[config.mk]
export PLATFORM = ihp-sg13g2
export DESIGN_NAME = legv8_main_control
export DESIGN_NICKNAME = d
export VERILOG_FILES = /design/src/rtl/legv8_pkg.sv /design/src/rtl/legv8_op_decode.sv /design/src/rtl/legv8_main_control.sv
export SDC_FILE = /design/constraint.sdc
export NUM_CORES = 1
export LEC_CHECK = 0
export ABC_AREA = 1
export BUFFER_PORTS_ARGS = -buffer_cell sg13g2_buf_2
export CORE_MARGIN = 24
export CORE_UTILIZATION = 58
export DETAILED_ROUTE_END_ITERATION = 6
export HOLD_SLACK_MARGIN = 0.12
export PLACE_DENSITY = 0.84
export SLEW_MARGIN = 20
export SYNTH_ARGS = -nofsm -noshare
export SYNTH_HDL_FRONTEND = slang
export SYNTH_SLANG_ARGS = --single-unit
[constraint.sdc]
create_clock -name clk -period 2.4 [get_ports clk]
set_clock_uncertainty 0.15 [all_clocks]
set_input_delay 0.24 -clock clk [delete_from_list [all_inputs] [get_ports clk]]
set_output_delay 0.24 -clock clk [all_outputs]
set_load 0.005 [all_outputs]
[src/rtl/legv8_pkg.sv]
// Shared LEGv8 control definitions: opcode patterns, ALUOp/PCSel encodings,
// controller state and opcode-class enums.
package legv8_pkg;

  localparam logic [10:0] OP_LDUR = 11'b11111000010;
  localparam logic [10:0] OP_STUR = 11'b11111000000;
  localparam logic [10:0] OP_ADD  = 11'b10001011000;
  localparam logic [10:0] OP_SUB  = 11'b11001011000;
  localparam logic [10:0] OP_AND  = 11'b10001010000;
  localparam logic [10:0] OP_ORR  = 11'b10101010000;

  // Prefix-matched opcodes compare only the upper bits of inst31_21.
  localparam logic [9:0] PFX_ADDI = 10'b1001000100;
  localparam logic [7:0] PFX_CBZ  = 8'b10110100;
  localparam logic [5:0] PFX_B    = 6'b000101;

  localparam logic [1:0] ALUOP_ADD  = 2'b00;
  localparam logic [1:0] ALUOP_CBZ  = 2'b01;
  localparam logic [1:0] ALUOP_FUNC = 2'b10;

  localparam logic [1:0] PCSEL_PC4 = 2'b00;
  localparam logic [1:0] PCSEL_BR  = 2'b01;

  typedef enum logic [3:0] {
    S_FETCH, S_DECODE, S_EXEC_R, S_EXEC_I, S_MEM_ADDR, S_MEM_RD,
    S_MEM_WR, S_WB_ALU, S_WB_MEM, S_CBZ, S_BR, S_HALT
  } state_t;

  typedef enum logic [2:0] {
    CLS_R, CLS_ADDI, CLS_LDUR, CLS_STUR, CLS_CBZ, CLS_B, CLS_ILLEGAL
  } op_class_t;

endpackage

[src/rtl/legv8_op_decode.sv]
// Combinational opcode classifier: inst31_21 -> op_class_t.
module legv8_op_decode
  import legv8_pkg::*;
(
  input  logic [10:0] inst31_21,
  output op_class_t   op_class
);

  always_comb begin
    op_class = CLS_ILLEGAL;
    if (inst31_21 == OP_LDUR)
      op_class = CLS_LDUR;
    else if (inst31_21 == OP_STUR)
      op_class = CLS_STUR;
    else if (inst31_21 == OP_ADD || inst31_21 == OP_SUB ||
             inst31_21 == OP_AND || inst31_21 == OP_ORR)
      op_class = CLS_R;
    else if (inst31_21[10:1] == PFX_ADDI)
      op_class = CLS_ADDI;
    else if (inst31_21[10:3] == PFX_CBZ)
      op_class = CLS_CBZ;
    else if (inst31_21[10:5] == PFX_B)
      op_class = CLS_B;
  end

endmodule

[src/rtl/legv8_main_control.sv]
// Multicycle LEGv8 main control FSM with memory-handshake stalls,
// sticky illegal-opcode flag and retired-instruction counter.
module legv8_main_control
  import legv8_pkg::*;
#(
  parameter int unsigned CNT_W = 16
) (
  input  logic             clk,
  input  logic             reset,
  input  logic [10:0]      inst31_21,
  input  logic             zero,
  input  logic             mem_ready,
  output logic [1:0]       ALUOp,
  output logic             Reg2Loc,
  output logic             ALUSrc,
  output logic             MemRead,
  output logic             MemWrite,
  output logic             MemtoReg,
  output logic             RegWrite,
  output logic             IRWrite,
  output logic             PCWrite,
  output logic [1:0]       PCSel,
  output logic             illegal,
  output logic [CNT_W-1:0] instr_count
);

  state_t     state, next_state;
  op_class_t  dec_class, op_class_q;
  logic       illegal_q;
  logic       retire;

  legv8_op_decode u_op_decode (
    .inst31_21 (inst31_21),
    .op_class  (dec_class)
  );

  always_ff @(posedge clk) begin
    if (reset) begin
      state       <= S_FETCH;
      op_class_q  <= CLS_ILLEGAL;
      illegal_q   <= 1'b0;
      instr_count <= '0;
    end else begin
      state <= next_state;
      if (state == S_DECODE)
        op_class_q <= dec_class;
      if (next_state == S_HALT)
        illegal_q <= 1'b1;
      if (retire)
        instr_count <= instr_count + CNT_W'(1);
    end
  end

  always_comb begin
    next_state = state;
    unique case (state)
      S_FETCH:    if (mem_ready) next_state = S_DECODE;
      S_DECODE: begin
        unique case (dec_class)
          CLS_R:             next_state = S_EXEC_R;
          CLS_ADDI:          next_state = S_EXEC_I;
          CLS_LDUR, CLS_STUR: next_state = S_MEM_ADDR;
          CLS_CBZ:           next_state = S_CBZ;
          CLS_B:             next_state = S_BR;
          default:           next_state = S_HALT;
        endcase
      end
      S_EXEC_R, S_EXEC_I: next_state = S_WB_ALU;
      S_MEM_ADDR: next_state = (op_class_q == CLS_LDUR) ? S_MEM_RD : S_MEM_WR;
      S_MEM_RD:   if (mem_ready) next_state = S_WB_MEM;
      S_MEM_WR:   if (mem_ready) next_state = S_FETCH;
      S_WB_ALU, S_WB_MEM, S_CBZ, S_BR: next_state = S_FETCH;
      S_HALT:     next_state = S_HALT;
      default:    next_state = S_FETCH;
    endcase
  end

  assign retire = (state != S_FETCH) && (next_state == S_FETCH);

  // Reg2Loc in DECODE follows the opcode being decoded, since the class
  // register only captures it at the end of that cycle.
  always_comb begin
    ALUOp    = ALUOP_ADD;
    PCSel    = PCSEL_PC4;
    Reg2Loc  = 1'b0;
    ALUSrc   = 1'b0;
    MemRead  = 1'b0;
    MemWrite = 1'b0;
    MemtoReg = 1'b0;
    RegWrite = 1'b0;
    IRWrite  = 1'b0;
    PCWrite  = 1'b0;
    unique case (state)
      S_FETCH: begin
        MemRead = 1'b1;
        IRWrite = mem_ready;
        PCWrite = mem_ready;
      end
      S_DECODE:   Reg2Loc = (dec_class == CLS_STUR) || (dec_class == CLS_CBZ);
      S_EXEC_R:   ALUOp = ALUOP_FUNC;
      S_EXEC_I: begin
        ALUOp  = ALUOP_FUNC;
        ALUSrc = 1'b1;
      end
      S_MEM_ADDR: begin
        ALUSrc  = 1'b1;
        Reg2Loc = (op_class_q == CLS_STUR);
      end
      S_MEM_RD: begin
        MemRead = 1'b1;
        ALUSrc  = 1'b1;
      end
      S_MEM_WR: begin
        MemWrite = 1'b1;
        ALUSrc   = 1'b1;
        Reg2Loc  = 1'b1;
      end
      S_WB_ALU:   RegWrite = 1'b1;
      S_WB_MEM: begin
        RegWrite = 1'b1;
        MemtoReg = 1'b1;
      end
      S_CBZ: begin
        ALUOp   = ALUOP_CBZ;
        Reg2Loc = 1'b1;
        PCSel   = PCSEL_BR;
        PCWrite = zero;
      end
      S_BR: begin
        PCSel   = PCSEL_BR;
        PCWrite = 1'b1;
      end
      default: ;
    endcase
    if (reset) begin
      ALUOp    = ALUOP_ADD;
      PCSel    = PCSEL_PC4;
      Reg2Loc  = 1'b0;
      ALUSrc   = 1'b0;
      MemRead  = 1'b0;
      MemWrite = 1'b0;
      MemtoReg = 1'b0;
      RegWrite = 1'b0;
      IRWrite  = 1'b0;
      PCWrite  = 1'b0;
    end
  end

  assign illegal = illegal_q & ~reset;

endmodule
==> flow_summary.toml, run 1 <==
[grt]
grt.overflow.total = 0
antenna_found_initial = 0
grt_pass1_wl_um = 9680
track_usage_pct = 5.81
grt_pass1_vias = 1732
grt_max_degree = 9

[synth]
ys_warn_count = 1
yosys.area_share.simple_pct = 36.1
muxShareOfSynthArea_pct = 0
ys_ff_latch = 24
synth_top_flop_cell = "dfrbpq_1"
synth_comb_area_leader = "simple AND/OR/NAND/NOR gates"
yosysTopAreaCell = "dfrbpq_1"
seq_area_frac_synth_pct = 38.1
syn_inst = 250
syn_avg_cell_area_um2 = 12.4
synth-compound-area-share_pct = 11.4
yosysUniqueCellTypes = 29
syn_area_mm2 = 0.00309
synth_area_leaders = "dfrbpq_1 (38%), nand2_1 (12%), nor2_1 (7.1%)"
synth_top_area_share_pct = 38.1
synth_xor_area_share_pct = 4.70

[setup_path]
slowest_stage = "dfrbpq_1"
reg2regPathDepth = 13
cp.arrival_ns = 1.56
worstSetupStartpointType = "flop"
regToRegSetupSlack_ns = 0.75
cpPeakStageDelay_ns = 0.23
crit_fanout = 8
critPathRequiredTime_ns = 2.31
timing.rr.start = "state[2]"
worstSetupEndpointType = "flop"
worstPathCellList = "nor2_1 -> inv_1 -> nor2_1 -> inv_1 -> nand4_1 -> a21oi_1 -> nand2_1 -> nor2_2 -> nand2_2 -> inv_4 -> buf_1 -> nand2_1 -> a21oi_1"
crit_type = "reg2reg"
r2r_end = "instr_count[9]"

[floorplan]
dieArea_mm2 = 0.0146
die_y_um = 121
initial_core_util_pct = 62.2
boundaryPins = 44
core-area_mm2 = 0.00496
taps = 0
fp.dieW_um = 121
rows = 18

[clock_tree]
cts_sinks = 24
clk_pin_slew_worst_paths_ns = 0.05
cts_tree = "done"
cts_resized = 0
clockBufferDepth = 2
cts_root_buf = "buf_4"
clk_latency_ns = 0.19
cts_buffers = 5
cts-htree-levels = 2
ctsHoldBuffers = 0
postCtsSetupBuffers = 0

[timing]
hold_ws_ns = 0.154
max_slew_margin_pct = 91.8
drv_fanout = 0
tightest_slew_ns = 0.206
max_freq_mhz = 606
finalSetupTns_ns = 0
setup_viol = 0
rsz0062_at_grt = "false"
fin_ws_ns = 0.749
period_needed_ns = 1.65
hold_viol = 0
slew_viol_final = 0
fin_crit_sh_pct = 68.8

[layout]
final_core_util_pct = 74.5
mostFrequentLayoutCells = "nand2_1 (50), buf_2 (42), inv_1 (35), nor2_1 (30)"
drive_gt1_share_pct = 20.9
final_common_cell = "nand2_1"
n_antenna_cell = 0
fillCellCount = 258
final_area_mm2 = 0.00370
synthToLayoutAreaGrowth_pct = 19.7
nNetsFinal = 338

[detailed_routing]
dr_wl_metal4_um = 64
final_antenna_net_count = 0
remaining_drc_errors = 0
wl_metal3_um = 2560
drt_pass1_iterations = 4
dr.first_iter.drc_count = 69
wl_per_cell_um = 18.1
drt_wl_total_um = 5810
topRoutingLayerUsed = "Metal4"
num_vias = 1641
wirelength_metal2_um = 3190
avgViaCountPerCell = 5.11

[run_status]
status = "complete, no violations"

[placed_design]
io_buffers = 42
dp_hpwl_um = 4890
place_area_mm2 = 0.00363
place_congestion = 0.521
preCtsSetupSlack_ns = 0.629

[worst_hold_path]
hold_path.class = "reg2reg"
min_path_cells = 2
hold_start = "illegal_q"
min_to = "illegal_q"

[power_and_ir_drop]
p_leak_uw = 0.0943
power_density_mw_per_mm2 = 334
ir_drop_v = 0.00774

[job]
cap_violations = 0
## cells in the mapped netlist (2+ instances only)
| library cell | count |
|---|---|
| a21oi_1 | 23 |
| a21oi_2 | 3 |
| buf_1 | 4 |
| dfrbpq_1 | 24 |
| inv_1 | 35 |
| inv_2 | 3 |
| nand2_1 | 50 |
| nand2_2 | 5 |
| nand2b_1 | 5 |
| nand3_1 | 11 |
| nand3b_1 | 3 |
| nand4_1 | 2 |
| nor2_1 | 30 |
| nor2_2 | 3 |
| nor2b_1 | 3 |
| nor2b_2 | 2 |
| nor3_1 | 12 |
| nor3_2 | 3 |
| o21ai_1 | 11 |
| xnor2_1 | 6 |
| xor2_1 | 4 |
## metal layers
layer	global-route usage (%)	up-vias
Metal1	-	927
Metal2	14.7	700
Metal3	9.20	14
Metal4	0	0
Metal5	0	-
## per-stage QoR
step	power [uW]	cells
after floorplan	987	273
after global placement	1080	316
after detailed placement	1090	316
after CTS	1240	321
after global routing	1330	321
final	1230	321
## where the power goes
group          internal [uW]  switching (uW)
Sequential               614            25.2
Clock                   76.7            80.1
Combinational            147             291
Total                    838             397
## logic make-up (layout without fill, tap and decap cells)
| kind of cell | count (synthesis) | in the layout |
|---|---|---|
| other | 2 | 25 |
| flip-flops | 24 | 24 |
| buffers and inverters | 45 | 93 |
| AND/OR/NAND/NOR | 132 | 132 |
| XOR/XNOR | 10 | 10 |
| AO/OA/AOI/OAI | 37 | 37 |
## worst max path at each step
stage	from	to	slack (ns)	depth (start not counted)
2_1_floorplan	inst31_21[2]	instr_count[14]	0.95	13
3_3_place_gp	inst31_21[3]	instr_count[9]	0.69	14
3_5_place_dp	inst31_21[3]	instr_count[6]	0.63	14
4_1_cts	state[2]	instr_count[6]	0.75	13
5_1_grt	state[2]	instr_count[6]	0.55	13
6_report	state[2]	instr_count[9]	0.75	13
## layout make-up
class,count,area [um^2],share of cell area [%]
clock buffers,5,72.6,1.96
tie cells,25,181,4.91
repair buffers,49,432,11.7
flip-flops and latches,24,1180,31.8
inverters,39,223,6.04
multi-input cells,179,1610,43.6
## worst max-delay path, delay by kind of cell, from the launching register on
family	cells	cell delay, ns
AOI/OAI and AO/OA	2	0.17
buffers and inverters	4	0.35
DFF	1	0.23
and+or+nand+nor	7	0.60
## sequential cells by signal, summed over array words and instances, names as in the netlist
name         flops
instr_count     16
state            4
illegal_q        1
op_class_q       3
No activity file was read; power rests on OpenSTA's default activity.
==> run 2, diff against run 1 <==
Settings changed: CORE_UTILIZATION 58 to 50, PLACE_DENSITY 0.84 to 0.77.
Clock period 2.4 ns to 1.43 ns, I/O delays scaled along.
==> run 2 against run 1 <==
Cell count is 19% higher. Utilization down 1.1 points. Global-route usage is 0.062 points lower. Fmax increased by 16%. Largest power group is now combinational logic.
==> flow_summary.toml, run 2 (synthesis gave the netlist of run 1 again) <==
[run_status]
status = "complete, no violations"

[setup_path]
path_depth = 13
r2r_end = "instr_count[1]"
worstSetupStartpointType = "flop"
crit_type = "reg2reg"
crit_buf_inv = 3
cp-endpoint = "instr_count[1]"
timing.rr.start = "state[2]"
cpMostUsedCell = "nor2_1"
worstPathCellList = "nor2_1 -> inv_1 -> nor2_1 -> inv_1 -> nand4_1 -> a21oi_1 -> nand2_1 -> nor2_2 -> nand2_2 -> buf_8 -> nor2b_2 -> nor2_1 -> nor2_1"
worstSetupEndpointType = "flop"
regToRegSetupSlack_ns = 0.007
crit_fanout = 8
slowest_stage = "dfrbpq_2"
reg2regPathDepth = 13
critPathRequiredTime_ns = 1.35
cpPeakStageDelay_ns = 0.20
crit_family = "simple AND/OR/NAND/NOR gates"
cp.arrival_ns = 1.35
crit_start = "state[2]"

[timing]
max_slew_margin_pct = 92.1
tightest_slew_ns = 0.197
drv_fanout = 0
setup_viol = 0
hold_ws_ns = 0.132
slew_viol_final = 0
period_needed_ns = 1.42
max_freq_mhz = 703
fin_crit_sh_pct = 99.5
hold_viol = 0
rsz0062_at_grt = "true"

[clock_tree]
cts_sinks = 24
cts-htree-levels = 2
cts_root_buf = "buf_4"
cts_tree = "done"
ctsHoldBuffers = 0
clk_pin_slew_worst_paths_ns = 0.04
cts_buffers = 5
clockBufferDepth = 2
clk_latency_ns = 0.19

[layout]
reg.largest.list = "instr_count: 16 flops, state: 4 flops, op_class_q: 3 flops"
final_common_cell = "buf_1"
largest_register_ffs = 16
top_register = "instr_count"
mostFrequentLayoutCells = "buf_1 (61), buf_2 (44), nand2_1 (39), inv_1 (32), nor2_1 (27)"
drive_gt1_share_pct = 27.4
synthToLayoutAreaGrowth_pct = 40.5
seq_area_mm2 = 0.00119
final_core_util_pct = 73.3
multi_input_area_mm2 = 0.00170
layout.cells.non_filler = 383
nNetsFinal = 397
fillCellCount = 317
n_antenna_cell = 0

[detailed_routing]
remaining_drc_errors = 0
drt_wl_total_um = 6520
dr.first_iter.drc_count = 96
drt_pass1_iterations = 7
num_vias = 1831
wirelength_metal2_um = 3670
wl_per_cell_um = 17.0
dr_wl_metal4_um = 129
avgViaCountPerCell = 4.78
final_antenna_net_count = 0
wl_metal3_um = 2720

[floorplan]
core-area_mm2 = 0.00591
initial_core_util_pct = 52.2
rows = 20
boundaryPins = 44
dieArea_mm2 = 0.0160
fp.dieW_um = 127
die_y_um = 127
taps = 0

[placed_design]
place_congestion = 0.523
io_buffers = 42
dp_cells = 370
dp_hpwl_um = 5360

[worst_hold_path]
min_path_cells = 3
hold_path.class = "in2reg"

[power_and_ir_drop]
p_leak_uw = 0.117
ir_drop_v = 0.00876
power_density_mw_per_mm2 = 589

[grt]
grt.overflow.total = 0
grt_pass1_vias = 1876
grt_max_degree = 9
track_usage_pct = 5.75
antenna_found_initial = 0
grt_pass1_wl_um = 10600

[job]
cap_violations = 0
-- run 2: how the worst min path moves through the flow --
stage               from        end  slack [ns]
6_report       mem_ready   state[3]        0.13
3_3_place_gp   illegal_q  illegal_q        0.14
3_5_place_dp   illegal_q  illegal_q        0.14
5_1_grt        mem_ready   state[3]        0.17
4_1_cts        mem_ready   state[3]        0.13
2_1_floorplan  illegal_q  illegal_q        0.12
-- run 2: what timing repair did --
| item | CTS | global route |
|---|---|---|
| pin swaps | 0 | 10 |
| cloned | 0 | 0 |
| endpoints found under the hold margin | 0 | 0 |
| gates resized for setup | 3 | 31 |
| setup buffers | 0 | 5 |
| endpoints found under the setup margin | 13 | 20 |
-- run 2: metal layers --
metal | global-route usage [%] | up-vias | share of wire (%)
Metal4 | 0 | 0 | 2.0
Metal5 | 0 | - | 0
Metal1 | - | 1044 | -
Metal3 | 8.80 | 33 | 42
Metal2 | 14.9 | 754 | 56
-- run 2: report_power, final --
group	total, uW	internal (uW)	switching (uW)
clock	297	152	145
combinational	1180	547	636
sequential	1080	1040	38.1
-- run 2: metrics by stage --
stage | TNS, ns | area (um^2) | total power [uW] | worst slack [ns]
final | 0 | 4340 | 2560 | 0.00678
after global routing | -2.07 | 4340 | 2740 | -0.135
after CTS | 0 | 4180 | 2440 | 0.000552
after detailed placement | -0.973 | 4080 | 2120 | -0.0940
after global placement | -0.183 | 4080 | 2110 | -0.0320
after floorplan | -0.00592 | 3260 | 1660 | -0.00592
-- run 2: final cells by class --
type	instances	area share, %
inverters	39	5.27
flip-flops and latches	24	27.4
repair buffers	108	21.7
multi-input cells	179	39.3
tie cells	25	4.18
clock buffers	8	2.17
-- run 2: worst register-to-register path: cells and delay by family (launching register included) --
family / cells / stage delay, ns
DFF: 1 / 0.20
AOI/OAI and AO/OA: 1 / 0.11
buffers and inverters: 3 / 0.21
and+or+nand+nor: 9 / 0.63
==> run 3, diff against run 2 <==
Settings changed: ABC_AREA 1 to 0, CORE_UTILIZATION 50 to 51.
==> run 3 against run 2 <==
The flow now finishes with violations (negative setup slack). Setup slack worse by 0.082 ns. Worst hold slack better by 0.017 ns. Combinational power is 14% higher. First-iteration DRC count is 19% higher. Die area is 4.1% higher. Clock power is 4% higher. Via count is 9.8% higher. Sequential share of layout area is 1.6 points lower. Utilization is 2.0 points higher. Critical path type unchanged.
==> flow_summary.toml, run 3 <==
[run_status]
status = "finished, violations left"
violations = "negative setup slack"

[synth]
synth_top_area_share_pct = 35.0
yosysUniqueCellTypes = 33
syn_area_mm2 = 0.00336
synth_comb_area_leader = "simple AND/OR/NAND/NOR gates"
syn_avg_cell_area_um2 = 14.7
ys_warn_count = 1
synthTopCellsByCount = "nor2_1 (30), dfrbpq_1 (24), nor2b_1 (24)"
synth_top_flop_cell = "dfrbpq_1"
syn_inst = 229
synth-compound-area-share_pct = 10.9
synth_xor_area_share_pct = 0.864
ys_ff_latch = 24
yosysTopAreaCell = "dfrbpq_1"
seq_area_frac_synth_pct = 35.0
yosys.area_share.simple_pct = 37.7
muxShareOfSynthArea_pct = 9.18
synth_area_leaders = "dfrbpq_1 (35%), mux2_1 (9.2%), nor4_2 (7.1%)"
yosysMostFrequentCell = "nor2_1"

[timing]
fin_crit_sh_pct = 105
fin_ws_ns = -0.0748
hold_viol = 0
tightest_slew_ns = 0.209
period_needed_ns = 1.50
drv_fanout = 0
slew_viol_final = 0
hold_ws_ns = 0.149
setup_viol = 16
max_freq_mhz = 665
rsz0062_at_grt = "true"
max_slew_margin_pct = 91.7

[floorplan]
initial_core_util_pct = 54.8
rows = 20
die_y_um = 129
boundaryPins = 44
core-area_mm2 = 0.00613
fp.dieW_um = 129
dieArea_mm2 = 0.0167
taps = 0

[job]
cap_violations = 0

[power_and_ir_drop]
swShare_pct = 33.8
power_switching_uw = 926
p_int_uw = 1820
clockPowerShare_pct = 11.3
finalPower_uw = 2740
ir_drop_v = 0.00728
p_seq_share_pct = 39.8
p_leak_uw = 0.119
share_comb_of_total_power_pct = 48.9
power_density_mw_per_mm2 = 594

[placed_design]
place_congestion = 0.489
io_buffers = 42
preCtsSetupSlack_ns = -0.263
dp_cells = 345
dp_hpwl_um = 6260

[clock_tree]
cts_tree = "done"
cts_root_buf = "buf_4"
clockBufferDepth = 2
cts-htree-levels = 2
cts_buffers = 5
clk_pin_slew_worst_paths_ns = 0.05
clk_latency_ns = 0.20
cts_sinks = 24

[setup_path]
regToRegSetupSlack_ns = -0.07
worstPathCellList = "mux2_1 -> a221oi_1 -> a21o_1 -> a221oi_1 -> buf_2 -> and4_1 -> mux2_1"
crit_fanout = 7
cp.arrival_ns = 1.44
timing.rr.start = "state[1]"
critPathRequiredTime_ns = 1.37
reg2regPathDepth = 7
cpPeakStageDelay_ns = 0.22
slowest_stage = "dfrbpq_2"
r2r_end = "instr_count[10]"
crit_type = "reg2reg"
crit_start = "state[1]"
worstSetupStartpointType = "flop"
worstSetupEndpointType = "flop"

[worst_hold_path]
min_path_cells = 2
hold_start = "illegal_q"
min_to = "illegal_q"
hold_path.class = "reg2reg"

[layout]
nNetsFinal = 380
drive_gt1_share_pct = 25.7
synthToLayoutAreaGrowth_pct = 37.5
mostFrequentLayoutCells = "buf_1 (64), buf_2 (53), nor2_1 (27), tiehi (24), nor2b_1 (22)"
reg.largest.list = "instr_count: 16 flops, state: 4 flops, op_class_q: 3 flops"
final_common_cell = "buf_1"
n_antenna_cell = 0
layout.cells.non_filler = 366
top_register = "instr_count"
fillCellCount = 294
largest_register_ffs = 16

[detailed_routing]
dr_wl_metal4_um = 237
num_vias = 2011
wl_metal3_um = 3250
topRoutingLayerUsed = "Metal5"
final_antenna_net_count = 0
drt_pass1_iterations = 4
remaining_drc_errors = 0
avgViaCountPerCell = 5.49
drt_wl_total_um = 7930
wl_per_cell_um = 21.7
dr.first_iter.drc_count = 114
wirelength_metal2_um = 4430

[grt]
grt_max_degree = 9
track_usage_pct = 6.65
antenna_found_initial = 0
grt.overflow.total = 0
grt_pass1_vias = 2034
grt_pass1_wl_um = 12400
==> run 3: cell count changes after synthesis, moves of 7 or more <==
cell	change
mux2_1	+17
a221oi_1	+8
inv_1	-21
nor4_2	+11
nand2_1	-39
nor2b_1	+21
o21ai_1	-8
a21o_1	+7
a21oi_1	-12
==> run 3: power groups by stage <==
stage	clock, uW	combinational, uW	sequential [uW]
global route	346	1460	1100
finish	309	1340	1090
detailed placement	0	1160	1100
floorplan	0	711	1080
global placement	0	1140	1090
CTS	318	1210	1090
==> run 3: critical path: cells and delay by family (launching register included) <==
family / cells / cell delay (ns)
AO/OA/AOI/OAI: 3 / 0.40
buffers and inverters: 1 / 0.15
multiplexers: 2 / 0.30
flip-flops: 1 / 0.22
AND/OR/NAND/NOR: 1 / 0.17
==> run 3: worst max path at each step <==
stage,to,slack [ns],depth (start not counted)
floorplan,instr_count[12],-0.007,7
global placement,instr_count[2],-0.18,8
detailed placement,instr_count[3],-0.26,8
CTS,instr_count[15],-0.04,9
global route,instr_count[13],-0.15,8
finish,instr_count[10],-0.07,7
==> run 3: what timing repair did <==
item | 4_1_cts | 5_1_grt
setup buffers | 5 | 5
pin swaps | 14 | 9
setup endpoints to repair | 19 | 24
hold endpoints to repair | 1 | 0
hold buffers | 3 | 0
gates resized for setup | 9 | 13
cloned | 0 | 0
==> run 3: kinds of logic after synthesis <==
kind of cell | count (synthesis)
other | 2
flip-flops | 24
XOR/XNOR | 2
buffers and inverters | 29
AO/OA/AOI/OAI | 32
AND/OR/NAND/NOR | 123
multiplexers | 17
==> run 3: cell type report <==
class	instances	area [um^2]	area share, %
tie cells	25	181	3.93
multi-input cells	174	2020	43.7
clock buffers	8	94.3	2.04
inverters	14	79.8	1.73
flip-flops and latches	24	1190	25.7
repair buffers	121	1060	22.9
==> run 3: layer usage <==
layer / GRT usage [%] / up-vias
Metal5: 0 / -
Metal1: - / 1072
Metal3: 10.3 / 42
Metal2: 17.1 / 895
Metal4: 0.114 / 2
==> run 3: stage by stage <==
stage	util [%]	cell area, um^2	TNS [ns]
final	75.3	4620	-0.834
after global routing	75.3	4620	-2.25
after CTS	73.8	4530	-0.443
after detailed placement	70.4	4320	-3.73
after global placement	70.4	4320	-2.51
after floorplan	-	3540	-0.00743
